File: src/rtl/sha_arb_pkg.sv
// Shared types and default sizes for the sha_mem_arbiter memory-port arbiter.
// The read-return tag index is sized for up to MAX_NUM_REQ cores.
package sha_arb_pkg;

   localparam int DEF_NUM_REQ   = 8;
   localparam int DEF_ADDR_W    = 16;
   localparam int DEF_DATA_W    = 32;
   localparam int DEF_MAX_BURST = 16;
   localparam int MAX_NUM_REQ   = 64;
   localparam int TAG_IDX_W     = $clog2(MAX_NUM_REQ);

   typedef enum logic {
      ARB    = 1'b0,
      LOCKED = 1'b1
   } arb_state_t;

   typedef struct packed {
      logic                 vld;
      logic [TAG_IDX_W-1:0] idx;
   } rd_tag_t;

endpackage

File: src/rtl/sha_mem_arbiter_rr_pick.sv
// Combinational round-robin picker: the first asserted request at or above ptr wins,
// and the search wraps from N-1 back to 0.
module rr_pick
   import sha_arb_pkg::*;
#(
   parameter int N = DEF_NUM_REQ,
   parameter int W = $clog2(N)
) (
   input  logic [N-1:0] req,
   input  logic [W-1:0] ptr,
   output logic [N-1:0] gnt,
   output logic [W-1:0] idx,
   output logic         any
);

   logic [W-1:0] pos;

   always_comb begin
      gnt = '0;
      idx = '0;
      any = 1'b0;
      pos = '0;
      for (int off = 0; off < N; off++) begin
         pos = W'((int'(ptr) + off) % N);
         if (!any && req[pos]) begin
            any      = 1'b1;
            idx      = pos;
            gnt[pos] = 1'b1;
         end
      end
   end

endmodule

File: src/rtl/sha_mem_arbiter.sv
// Shares one hash-memory port among NUM_REQ sha cores: round-robin grant, registered
// command bus, tagged read return. Define SHA_ARB_BURST_EN to enable locked bursts.
module sha_mem_arbiter
   import sha_arb_pkg::*;
#(
   parameter int NUM_REQ   = DEF_NUM_REQ,
   parameter int ADDR_W    = DEF_ADDR_W,
   parameter int DATA_W    = DEF_DATA_W,
   parameter int MAX_BURST = DEF_MAX_BURST
) (
   input  logic                        clk,
   input  logic                        reset_n,
   input  logic [NUM_REQ-1:0]          req,
   input  logic [NUM_REQ-1:0]          req_we,
   input  logic [NUM_REQ*ADDR_W-1:0]   req_addr,
   input  logic [NUM_REQ*DATA_W-1:0]   req_wdata,
   input  logic [NUM_REQ-1:0]          req_lock,
   output logic [NUM_REQ-1:0]          gnt,
   output logic [NUM_REQ-1:0]          rd_valid,
   output logic [DATA_W-1:0]           rd_data,
   output logic                        busy,
   output logic                        mem_clk,
   output logic                        mem_we,
   output logic [ADDR_W-1:0]           mem_addr,
   output logic [DATA_W-1:0]           mem_write_data,
   input  logic [DATA_W-1:0]           mem_read_data
);

   localparam int WIN_W = $clog2(NUM_REQ);

   logic [WIN_W-1:0]   rr_ptr;
   logic [WIN_W-1:0]   win_idx;
   logic [WIN_W-1:0]   pick_idx;
   logic [NUM_REQ-1:0] pick_gnt;
   logic               pick_any;
   logic               grant;
   logic               cmd_vld;
   rd_tag_t            tag1;
   rd_tag_t            tag2;

   rr_pick #(.N(NUM_REQ), .W(WIN_W)) u_pick (
      .req (req),
      .ptr (rr_ptr),
      .gnt (pick_gnt),
      .idx (pick_idx),
      .any (pick_any)
   );

`ifdef SHA_ARB_BURST_EN
   localparam int CNT_W = $clog2(MAX_BURST + 1);

   arb_state_t       state;
   arb_state_t       state_nxt;
   logic [WIN_W-1:0] lock_idx;
   logic [WIN_W-1:0] lock_idx_nxt;
   logic [WIN_W-1:0] blk_idx;
   logic [WIN_W-1:0] blk_idx_eff;
   logic [CNT_W-1:0] burst_cnt;
   logic [CNT_W-1:0] burst_cnt_nxt;
   logic             blk;
   logic             blk_eff;
   logic             blk_nxt;
   logic             lock_ok;
   logic             exit_max;

   // A burst that hits MAX_BURST falls straight through to round-robin in the same
   // cycle, and its owner may not relock until someone else is served or nobody waits.
   always_comb begin
      lock_ok       = (state == LOCKED) && req[lock_idx] && req_lock[lock_idx] &&
                      (burst_cnt < CNT_W'(MAX_BURST));
      exit_max      = (state == LOCKED) && (burst_cnt >= CNT_W'(MAX_BURST));
      blk_eff       = blk | exit_max;
      blk_idx_eff   = exit_max ? lock_idx : blk_idx;
      state_nxt     = ARB;
      lock_idx_nxt  = lock_idx;
      burst_cnt_nxt = '0;
      blk_nxt       = blk_eff;
      gnt           = pick_gnt;
      win_idx       = pick_idx;
      grant         = pick_any;
      if (lock_ok) begin
         gnt           = '0;
         gnt[lock_idx] = 1'b1;
         win_idx       = lock_idx;
         grant         = 1'b1;
         state_nxt     = LOCKED;
         burst_cnt_nxt = burst_cnt + 1'b1;
      end else begin
         if ((pick_any && (pick_idx != blk_idx_eff)) || (req == '0))
            blk_nxt = 1'b0;
         if (pick_any && req_lock[pick_idx] && !(blk_eff && (pick_idx == blk_idx_eff))) begin
            state_nxt     = LOCKED;
            lock_idx_nxt  = pick_idx;
            burst_cnt_nxt = CNT_W'(1);
         end
      end
   end

   always_ff @(posedge clk or negedge reset_n) begin
      if (!reset_n) begin
         state     <= ARB;
         lock_idx  <= '0;
         burst_cnt <= '0;
         blk       <= 1'b0;
         blk_idx   <= '0;
      end else begin
         state     <= state_nxt;
         lock_idx  <= lock_idx_nxt;
         burst_cnt <= burst_cnt_nxt;
         blk       <= blk_nxt;
         blk_idx   <= blk_idx_eff;
      end
   end
`else
   localparam int unused_max_burst = MAX_BURST;
   logic unused_lock;

   assign unused_lock = ^req_lock;

   always_comb begin
      gnt     = pick_gnt;
      win_idx = pick_idx;
      grant   = pick_any;
   end
`endif

   always_ff @(posedge clk or negedge reset_n) begin
      if (!reset_n)
         rr_ptr <= '0;
      else if (grant)
         rr_ptr <= (win_idx == WIN_W'(NUM_REQ - 1)) ? '0 : win_idx + 1'b1;
   end

   // Stage 1 drives the memory bus; stage 2 lines the read tag up with mem_read_data.
   always_ff @(posedge clk or negedge reset_n) begin
      if (!reset_n) begin
         cmd_vld        <= 1'b0;
         mem_we         <= 1'b0;
         mem_addr       <= '0;
         mem_write_data <= '0;
         tag1           <= '0;
         tag2           <= '0;
      end else begin
         cmd_vld  <= grant;
         mem_we   <= grant & req_we[win_idx];
         tag1.vld <= grant & ~req_we[win_idx];
         tag1.idx <= TAG_IDX_W'(win_idx);
         tag2     <= tag1;
         if (grant) begin
            mem_addr       <= req_addr[win_idx*ADDR_W +: ADDR_W];
            mem_write_data <= req_wdata[win_idx*DATA_W +: DATA_W];
         end
      end
   end

   always_comb begin
      rd_valid = '0;
      for (int i = 0; i < NUM_REQ; i++)
         rd_valid[i] = tag2.vld && (tag2.idx == TAG_IDX_W'(i));
   end

   assign rd_data = tag2.vld ? mem_read_data : '0;
   assign busy    = cmd_vld | tag2.vld;
   assign mem_clk = clk;

endmodule

File: config.mk
export PLATFORM = ihp-sg13g2
export DESIGN_NAME = sha_mem_arbiter
export DESIGN_NICKNAME = d
export VERILOG_FILES = /design/src/rtl/sha_arb_pkg.sv /design/src/rtl/sha_mem_arbiter_rr_pick.sv /design/src/rtl/sha_mem_arbiter.sv
export SDC_FILE = /design/constraint.sdc
export NUM_CORES = 1
export LEC_CHECK = 0
export ABC_AREA = 1
export CORE_MARGIN = 17
export CORE_UTILIZATION = 35
export DETAILED_ROUTE_END_ITERATION = 6
export DONT_BUFFER_PORTS = 1
export PLACE_DENSITY_LB_ADDON = 0.25
export SYNTH_ARGS = -nofsm -noshare
export SYNTH_HDL_FRONTEND = slang
export SYNTH_SLANG_ARGS = --single-unit
export TNS_END_PERCENT = 30
File: constraint.sdc
create_clock -name clk -period 4.1 [get_ports clk]
set_clock_uncertainty 0.2 [all_clocks]
set_input_delay 1.23 -clock clk [delete_from_list [all_inputs] [get_ports clk]]
set_output_delay 1.23 -clock clk [all_outputs]
set_load 0.02 [all_outputs]
==> results of run 1 <==
-- per-layer routing --
metal / routed length, um / GRT usage
Metal5: 20 / 0
Metal4: 1310 / 0.00182
Metal2: 24000 / 0.251
Metal3: 22900 / 0.183
-- flip-flops by register name (all words and copies together) (netlist names) --
register and cells:
cmd_vld 1, tag1 4, mem_addr 16, mem_write_data 32
mem_we 1, rr_ptr 3, tag2 4
-- synthesized netlist by cell type --
| cell type | number |
|---|---|
| a22oi_1 | 4 |
| nand2b_1 | 11 |
| o21ai_1 | 66 |
| nor2b_1 | 148 |
| a21oi_1 | 53 |
| inv_1 | 114 |
| nand2_1 | 675 |
| nor3_1 | 14 |
| and3_1 | 1 |
| nor4_1 | 1 |
| nor2_2 | 2 |
| nor2_1 | 81 |
| dfrbpq_1 | 61 |
| buf_2 | 37 |
| nand4_1 | 6 |
| xor2_1 | 1 |
| buf_8 | 4 |
| buf_4 | 19 |
| nor3_2 | 2 |
| inv_4 | 1 |
| buf_1 | 50 |
| or2_1 | 1 |
| a21o_1 | 1 |
| xnor2_1 | 5 |
| nand2_2 | 7 |
| inv_2 | 4 |
| a221oi_1 | 6 |
| nand3_1 | 171 |
-- logic make-up (layout without fill, tap and decap cells) --
group | Yosys count | in the layout | share of synthesized area
and+or+nand+nor | 1120 | 1120 | 0.594
buffers and inverters | 229 | 327 | 0.116
AOI/OAI and AO/OA | 130 | 130 | 0.0823
DFF | 61 | 61 | 0.201
xor gates and xnor gates | 6 | 6 | 0.00586
-- worst min path at each step --
stage                       start                  to  slack [ns]
3_5_place_dp              tag1[1]             tag2[1]       -0.01
2_1_floorplan             tag1[0]             tag2[0]       -0.02
6_report             mem_addr[10]        mem_addr[10]        0.17
3_3_place_gp              tag1[1]             tag2[1]       -0.02
5_1_grt        mem_write_data[28]  mem_write_data[28]        0.19
4_1_cts               mem_addr[8]         mem_addr[8]        0.17
-- critical path: cells and delay by family --
family / cells / cell delay [ns]
buf+inv: 5 / 0.41
simple gates: 11 / 0.96
-- placed cells by master (no fill, tap or decap) --
cell type      count
nor2_1            75
nor4_2             1
a221oi_1           6
nor2_2             8
dlygate4sd3_1      4
a21oi_1           52
buf_4              2
a21oi_2            1
buf_16            16
buf_2              8
buf_8              5
o21ai_1           66
nor3_2             2
nand3_1          171
nand2_2           18
a21o_2             1
nor2b_1          148
and3_1             1
dfrbpq_1          61
nor3_1            14
xor2_1             1
a22oi_1            4
xnor2_1            5
inv_1            112
buf_1            170
or2_1              1
inv_2              9
nand2_1          664
inv_4              1
nand4_1            6
nand2b_1          11
-- area by class of cell --
cell class,instances,area [um2],area share
clock buffers,17,749,0.0464
clock inverters,3,16.3,0.00101
inverters,119,670,0.0415
multi-input cells,1256,10200,0.633
flip-flops and latches,61,2990,0.185
repair buffers,188,1500,0.0926
-- metrics by stage --
stage	hold WS, ns	setup TNS, ns	utilization	cells	setup WS [ns]
floorplan	-0.0164	0	-	1546	0.00351
global placement	-0.0156	0	0.361	1609	0.0286
detailed placement	-0.0147	-0.00660	0.361	1609	-0.00660
CTS	0.174	0	0.381	1634	0.0104
global route	0.188	-0.0729	0.385	1644	-0.0233
finish	0.167	0	0.385	1644	0.0790
-- timing repair --
item                                    4_1_cts  5_1_grt
resized for setup                             0       26
pin swaps                                     0       12
setup buffers                                 1       10
hold buffers                                  4        0
endpoints found under the setup margin        1        8
hold endpoints to repair                      4        0
==> flow_summary.rst, run 1 <==
.. list-table::
   :header-rows: 1

   * - Metric
     - Value
   * - #FFs+latches synth
     - roughly 60
   * - Total die area
     - slightly below 0.06 mm2
   * - Max-Slew Margin vs Limit
     - 0.804
   * - Most prevalent standard cell on the critical path
     - nand2_2
   * - Clock edge transition at the registers on the reported setup and hold paths
     - around 0.030 ns
   * - Cell types occupying the most area after synthesis
     - nand2_1 (33%), dfrbpq_1 (20%), nand3_1 (10%)
   * - Transition time at the pin with the least slew margin
     - between 0.4 and 0.5 ns
   * - F_max
     - between 200 and 250 MHz
   * - Beginning of the worst register-to-register path
     - rr_ptr[0]
   * - Drt drc
     - 0
   * - Max-cap violations
     - 0
   * - Deepest level of the CTS H-tree
     - 4
   * - Portion of the clock cycle consumed by the worst path in the final layout
     - 0.981
   * - Number of I/O port buffers
     - 0
   * - Cells traversed along the worst timing path
     - inv_1, nand2_2, nand2_2, nand2_2, nand3_1, nand2_2, nor2_2, nand3_1, buf_4, nor3_2, nand3_1, buf_1, nor2_1, nor4_2, inv_1, buf_4
   * - Final critical path time including I/O delays and setup
     - 4.02 ns
   * - Post-synth top area cell
     - nand2_1
   * - Failing checks
     - max-fanout violations
   * - Crit path capture type
     - output port
   * - Synth-to-layout area growth
     - 8.62%
   * - Kind of path behind the tightest hold check
     - reg -> reg
   * - Row count
     - 54
   * - Worst Path Arrival
     - roughly 2.6 ns
   * - Max-fanout violation count
     - 1
   * - Wire length after detailed routing
     - ~48 mm
   * - Crit Path Category
     - in -> out
   * - Antenna violations before repair
     - 0
   * - Placed cell area
     - ~0.015 mm2
   * - Pins over their slew limit
     - 0
   * - Aggregate global-route resource usage
     - 0.107
   * - Reg2Reg Capture Point
     - mem_write_data[27]
   * - Count of filler cells inserted in the layout
     - ~2900
   * - Number of clock buffers inserted by TritonCTS
     - 17
   * - Post-route cell area
     - approximately 0.016 mm2
   * - Critical Path Start Type
     - input port
   * - Yosys top cell area share
     - 0.330
   * - Number of buffers between clock root and the deepest sink
     - 2
   * - Register-to-register path setup slack
     - between 0.6 and 0.7 ns
   * - Residual overflow from global routing
     - 0
   * - Number of cells produced by synthesis
     - 1546
   * - Hold Path Cell Cnt
     - 2
   * - Crit path capture
     - gnt[3]
   * - TritonCTS clock tree
     - built
   * - Wire length of the first global-routing pass
     - 69.6 mm
   * - Clk root buf
     - buf_8
   * - Worst-Skew Late Latency
     - 0.30 ns
   * - WL/cell
     - about 29 um
   * - Number of placed I/O pins
     - about 540
   * - NumNets Final
     - roughly 2100
   * - Synthesized area per cell
     - between 9 and 10 um2
   * - Largest incremental delay on the critical path
     - approximately 0.17 ns
   * - Initial cell density of the core
     - 0.354
   * - Total nets after synthesis
     - about 2000
   * - Worst Reg-to-Reg Cells
     - 24
   * - Die height
     - about 240 um
   * - Maximum number of pins on one net before global-route repair
     - 62
   * - Antenna Cells
     - 0
   * - Run status
     - finished, violations left
   * - RSZ-0062 raised after global routing
     - yes
   * - First-pass detailed-route iteration total
     - 5
   * - Core box area
     - between 0.04 and 0.05 mm2
   * - Critical path startpoint
     - req[4]
   * - Largest fanout on the critical path
     - 3
   * - Total number of vias
     - 9637
   * - Number of well taps
     - 0
   * - Vias in the first global route
     - roughly 9500
   * - Via-per-instance ratio
     - 5.86
   * - Number of setup violations in the final report
     - 0
   * - Final hold violations
     - 0
   * - Clock sink count
     - between 60 and 70
   * - Data required time at the worst endpoint
     - 2.67 ns
   * - Routability congestion estimate
     - 0.655
   * - Cell area after technology mapping
     - about 0.015 mm2
   * - Count of unique library cells instantiated by Yosys
     - 28
   * - Layout cell share with drive strength beyond 1
     - 0.0438
   * - Final HPWL DP
     - 41.5 mm
   * - Count of antenna-violating nets left after detailed routing
     - 0
   * - Cell with the largest stage delay on the worst path
     - nand3_1
   * - Width of the chip
     - between 200 and 250 um
   * - Sequential fraction of the synthesis area
     - 0.201
   * - Yosys warning total
     - 1
   * - Count of routing violations after the opening detailed-route iteration
     - about 600
Power of run 1 is left out: the tool's default activity adds up to more than one toggle a clock period on the data nets, which glitch-free logic cannot reach.
==> run 2: changes to the inputs <==
Clock period 4.1 ns to 4.6 ns, I/O delays scaled along.
==> flow_summary.rst, run 2 (synthesis results as in run 1) <==
.. list-table::
   :header-rows: 1

   * - Metric
     - Value
   * - Vias in the first global route
     - 9606 (+0.81%)
   * - Clock edge transition at the registers on the reported setup and hold paths
     - 0.03 ns (about the same)
   * - Max-Slew Margin vs Limit
     - 0.799 (-0.00509)
   * - Via-per-instance ratio
     - 5.91 (+0.78%)
   * - Total number of vias
     - 9647 (+0.10%)
   * - Core box area
     - 0.0419 mm2 (unchanged)
   * - Final HPWL DP
     - 41.6 mm (+0.19%)
   * - TritonCTS clock tree
     - built
   * - Util after Layout
     - 0.379 (-0.00575)
   * - Aggregate global-route resource usage
     - 0.108 (+0.00107)
   * - Crit Path Category
     - in -> out
   * - Clock sink count
     - 61 (unchanged)
   * - Number of clock buffers inserted by TritonCTS
     - 17 (unchanged)
   * - Final total negative setup slack
     - 0 ns (unchanged)
   * - Kind of path behind the tightest hold check
     - reg -> reg
   * - Largest register FFs
     - 32 (unchanged)
   * - Layout cell share with drive strength beyond 1
     - 0.0251 (-0.0187)
   * - Final critical path time including I/O delays and setup
     - 4.43 ns
   * - Count of antenna-violating nets left after detailed routing
     - 0 (unchanged)
   * - Final hold violations
     - 0 (unchanged)
   * - Total die area
     - 0.0576 mm2 (unchanged)
   * - Critical Path Start Type
     - input port
   * - Number of setup violations in the final report
     - 0 (unchanged)
   * - Run status
     - finished, violations left
   * - Maximum number of pins on one net before global-route repair
     - 62 (unchanged)
   * - Largest registers in the final layout
     - mem_write_data (32), mem_addr (16)
   * - First-pass detailed-route iteration total
     - 6 (+1)
   * - Number of well taps
     - 0 (unchanged)
   * - Routability congestion estimate
     - 0.663 (+1.2%)
   * - Width of the chip
     - 240 um (unchanged)
   * - Worst-Skew Late Latency
     - 0.30 ns (about the same)
   * - Row count
     - 54 (unchanged)
   * - Most common cell after layout, fill and taps aside
     - nand2_1
   * - Register-to-register path setup slack
     - 1.03 ns (+0.38 ns)
   * - Wire length after detailed routing
     - 48.0 mm (-0.37%)
   * - Crit path capture type
     - output port
   * - Synth-to-layout area growth
     - 6.99%
   * - Routed length on Metal2
     - 24.2 mm (+0.94%)
   * - RSZ-0062 raised after global routing
     - no
   * - Antenna Cells
     - 0 (unchanged)
   * - Transition time at the pin with the least slew margin
     - 0.503 ns (+0.0128 ns)
   * - Number of I/O port buffers
     - 0 (unchanged)
   * - Die height
     - 240 um (unchanged)
   * - Highest-count cells in the layout ignoring fill and taps
     - nand2_1 (675), nand3_1 (171), buf_1 (167), nor2b_1 (148), inv_1 (117)
   * - Initial cell density of the core
     - 0.354 (unchanged)
   * - Portion of the clock cycle consumed by the worst path in the final layout
     - 0.964
   * - Routed Metal4 length
     - 1.30 mm (-1.2%)
   * - Metal3 Wirelength
     - 22.5 mm (-1.6%)
   * - Clk root buf
     - buf_8
   * - Number of placed I/O pins
     - 541 (unchanged)
   * - Drt drc
     - 0 (unchanged)
   * - Wire length of the first global-routing pass
     - 70.2 mm (+0.81%)
   * - Data required time at the worst endpoint
     - 3.02 ns (+0.35 ns)
   * - Number of buffers between clock root and the deepest sink
     - 2 (unchanged)
   * - Largest reg by FF count
     - mem_write_data
   * - Residual overflow from global routing
     - 0 (unchanged)
   * - WL/cell
     - 29.4 um (+0.31%)
   * - Max-fanout violation count
     - 1 (unchanged)
   * - Pins over their slew limit
     - 0 (unchanged)
   * - Antenna violations before repair
     - 0 (unchanged)
   * - Max-cap violations
     - 0 (unchanged)
   * - NumNets Final
     - 2074 (-0.53%)
   * - Largest fanout on the critical path
     - 5 (+2)
   * - Count of routing violations after the opening detailed-route iteration
     - 757 (+27%)
   * - F_max
     - 226 MHz
   * - Worst Path Arrival
     - 2.85 ns (+0.26 ns)
   * - Deepest level of the CTS H-tree
     - 4 (unchanged)
   * - Failing checks
     - max-fanout violations
run 2: cell count changes in the layout (fill, tap and decap cells not counted), sizes merged:
cell and delta:
buf -11
run 2: cell type report:
class                      count  area [um2]
fill                        2958       26000
multi-input combinational   1256       10200
sequential                    61        2990
timing repair buffer         177        1330
clock buffer                  17         749
inverter                     119         660
clock inverter                 3        16.3
run 2: worst paths after layout:
check                                    from            endpoint  depth (start not counted)
max                                    req[7]              gnt[7]                         16
min                        mem_write_data[12]  mem_write_data[12]                          2
max reg2reg                         rr_ptr[0]  mem_write_data[30]                         25
min reg2reg                mem_write_data[12]  mem_write_data[12]                          2
max in group asynchronous             reset_n   mem_write_data[5]                          0
min in group asynchronous             reset_n  mem_write_data[26]                          0
run 2: critical path, stage by stage:
cell and delay (ns):
nand2_1 0.04, nand3_1 0.14, nand3_1 0.11, nand2_2 0.12, nor2_2 0.10, nand3_1 0.12
nor3_2 0.12, nand2b_1 0.16, nand2_1 0.06, nand2_1 0.05, nand2_1 0.04, nor2_1 0.04
nor2_1 0.11, inv_1 0.07, nor2_1 0.06, buf_2 0.13
run 2: stage by stage:
stage               hold slack (ns)  instance area, um2  setup WS [ns]  cells
finish                        0.167               15900          0.166   1633
global placement            -0.0156               15000         0.0903   1606
detailed placement          -0.0158               15000         0.0597   1606
global route                  0.188               15900        0.00342   1633
CTS                           0.175               15900         0.0566   1630
floorplan                   -0.0164               14900          0.145   1546
run 2: per-layer routing:
metal | vias up | GRT usage | part of all wire
Metal5 | - | 0 | 0
Metal4 | 0 | 0.000304 | 0.027
Metal3 | 244 | 0.182 | 0.47
Metal2 | 4391 | 0.259 | 0.50
Metal1 | 5012 | - | -
run 2: what timing repair did:
action                     4_1_cts  5_1_grt
resized for setup                0        2
hold endpoints to repair         4        0
setup buffers                    0        3
setup endpoints to repair        0        1
hold buffers                     4        0
Power of run 2 is left out for the same reason.
==> run 3: changes to the inputs <==
--- a/constraint.sdc
+++ b/constraint.sdc
@@ -4,2 +4,2 @@
 set_output_delay 1.38 -clock clk [all_outputs]
-set_load 0.02 [all_outputs]
+set_load 0.01 [all_outputs]
==> flow_summary.rst, run 3 (synthesis results as in run 1) <==
.. list-table::
   :header-rows: 1

   * - Metric
     - Value
   * - Clk root buf
     - buf_8
   * - Final total negative setup slack
     - 0 ns (unchanged)
   * - First-pass detailed-route iteration total
     - 5 (-1)
   * - Maximum number of pins on one net before global-route repair
     - 62 (unchanged)
   * - Number of setup violations in the final report
     - 0 (unchanged)
   * - Largest registers in the final layout
     - mem_write_data (32), mem_addr (16)
   * - TritonCTS clock tree
     - built
   * - Clock edge transition at the registers on the reported setup and hold paths
     - 0.03 ns (about the same)
   * - Deepest level of the CTS H-tree
     - 4 (unchanged)
   * - Run status
     - finished, violations left
   * - Synth-to-layout area growth
     - 6.87%
   * - Post-route cell area
     - 0.0159 mm2 (-0.11%)
   * - Wire length of the first global-routing pass
     - 70.2 mm (about the same)
   * - Pins over their slew limit
     - 0 (unchanged)
   * - Aggregate global-route resource usage
     - 0.108 (about the same)
   * - Number of clock buffers inserted by TritonCTS
     - 17 (unchanged)
   * - Count of routing violations after the opening detailed-route iteration
     - 616 (-19%)
   * - Largest register FFs
     - 32 (unchanged)
   * - Number of placed I/O pins
     - 541 (unchanged)
   * - Routed Metal4 length
     - 1.15 mm (-11%)
   * - Width of the chip
     - 240 um (unchanged)
   * - Clock sink count
     - 61 (unchanged)
   * - Total die area
     - 0.0576 mm2 (unchanged)
   * - Most common cell after layout, fill and taps aside
     - nand2_1
   * - Portion of the clock cycle consumed by the worst path in the final layout
     - 0.950 (-0.0143)
   * - Residual overflow from global routing
     - 0 (unchanged)
   * - Number of well taps
     - 0 (unchanged)
   * - Core box area
     - 0.0419 mm2 (unchanged)
   * - Worst Path Arrival
     - 2.79 ns (-0.06 ns)
   * - Register-to-register path setup slack
     - 1.31 ns (+0.28 ns)
   * - Kind of path behind the tightest hold check
     - reg -> reg
   * - Initial cell density of the core
     - 0.354 (unchanged)
   * - Antenna violations before repair
     - 0 (unchanged)
   * - Count of antenna-violating nets left after detailed routing
     - 0 (unchanged)
   * - Placed cell area
     - 0.0150 mm2 (about the same)
   * - Worst-Skew Late Latency
     - 0.31 ns (about the same)
   * - WL/cell
     - 29.4 um (about the same)
   * - Routability congestion estimate
     - 0.663 (about the same)
   * - Placed Cells
     - 1602 (-0.25%)
   * - Largest fanout on the critical path
     - 3 (-2)
   * - NumNets Final
     - 2069 (-0.24%)
   * - Cell Count, Final, Fillers Out
     - 1628 (-0.31%)
   * - Layout cell share with drive strength beyond 1
     - 0.0252 (+0.0000771)
   * - RSZ-0062 raised after global routing
     - no
   * - Number of I/O port buffers
     - 0 (unchanged)
   * - Die height
     - 240 um (unchanged)
   * - Crit Path Category
     - in -> out
   * - Metal3 Wirelength
     - 22.6 mm (+0.56%)
   * - Routed length on Metal2
     - 24.1 mm (-0.54%)
   * - Transition time at the pin with the least slew margin
     - 0.474 ns (-0.0288 ns)
   * - Failing checks
     - max-fanout violations
   * - Max-cap violations
     - 0 (unchanged)
   * - Total number of vias
     - 9544 (-1.1%)
   * - Highest metal layer with signal wires
     - Metal4
   * - Wire length after detailed routing
     - 47.9 mm (-0.31%)
   * - Drt drc
     - 0 (unchanged)
   * - Max-Slew Margin vs Limit
     - 0.811 (+0.0115)
   * - Critical Path Start Type
     - input port
   * - Row count
     - 54 (unchanged)
   * - Antenna Cells
     - 0 (unchanged)
   * - Final hold slack
     - 0.135 ns (-0.0318 ns)
   * - Largest reg by FF count
     - mem_write_data
   * - F_max
     - 229 MHz (+1.5%)
   * - Max-fanout violation count
     - 1 (unchanged)
   * - Final critical path time including I/O delays and setup
     - 4.37 ns (-0.0660 ns)
   * - Vias in the first global route
     - 9615 (+0.094%)
   * - Highest-count cells in the layout ignoring fill and taps
     - nand2_1 (674), nand3_1 (171), buf_1 (162), nor2b_1 (148), inv_1 (117)
   * - Final HPWL DP
     - 41.5 mm (-0.16%)
   * - Crit path capture type
     - output port
   * - Number of buffers between clock root and the deepest sink
     - 2 (unchanged)
   * - Via-per-instance ratio
     - 5.86 (-0.76%)
   * - Data required time at the worst endpoint
     - 3.02 ns (about the same)
   * - Final hold violations
     - 0 (unchanged)
[run 3: layout make-up]
| cell class | count | area (um2) |
|---|---|---|
| Fill cell | 2943 | 26000 |
| Multi-Input combinational cell | 1256 | 10200 |
| Sequential cell | 61 | 2990 |
| Timing Repair Buffer | 172 | 1320 |
| Inverter | 119 | 660 |
| Clock inverter | 3 | 16.3 |
| Clock buffer | 17 | 749 |
[run 3: worst paths after layout]
kind | startpoint | end | depth (start not counted)
hold reg to reg | mem_addr[1] | mem_addr[1] | 2
setup reg to reg | rr_ptr[0] | mem_write_data[29] | 22
min in group asynchronous | reset_n | mem_write_data[30] | 0
hold / removal | mem_addr[1] | mem_addr[1] | 2
max in group asynchronous | reset_n | mem_write_data[7] | 0
setup / recovery | req[4] | gnt[7] | 16
[run 3: repair_timing]
item                       4_1_cts  5_1_grt
gates resized for setup          0        2
hold buffers                     4        0
hold endpoints to repair         4        0
setup buffers                    0        2
setup endpoints to repair        0        1
[run 3: layer usage]
metal | GRT usage | up-vias
Metal3 | 0.183 | 218
Metal1 | - | 4994
Metal5 | 0 | -
Metal2 | 0.257 | 4332
Metal4 | 0.000607 | 0
[run 3: critical path: stages]
cell and delay, ns:
inv_1 0.02, nand2_1 0.04, nand2_1 0.08, nand2_1 0.08, nand3_1 0.09, nand2_2 0.08, nor2_2 0.08, nand3_1 0.12
nor3_2 0.13, nand3_1 0.16, nand3_1 0.11, nand2_2 0.06, nor2_1 0.10, inv_1 0.08, nor2_1 0.06, buf_2 0.11
[run 3: per-stage QoR]
| stage | util | setup slack [ns] |
|---|---|---|
| 2_1_floorplan | - | 0.205 |
| 3_3_place_gp | 0.358 | 0.141 |
| 3_5_place_dp | 0.358 | 0.116 |
| 4_1_cts | 0.378 | 0.104 |
| 5_1_grt | 0.379 | 0.0154 |
| 6_report | 0.379 | 0.232 |
Power of run 3 is left out for the same reason.
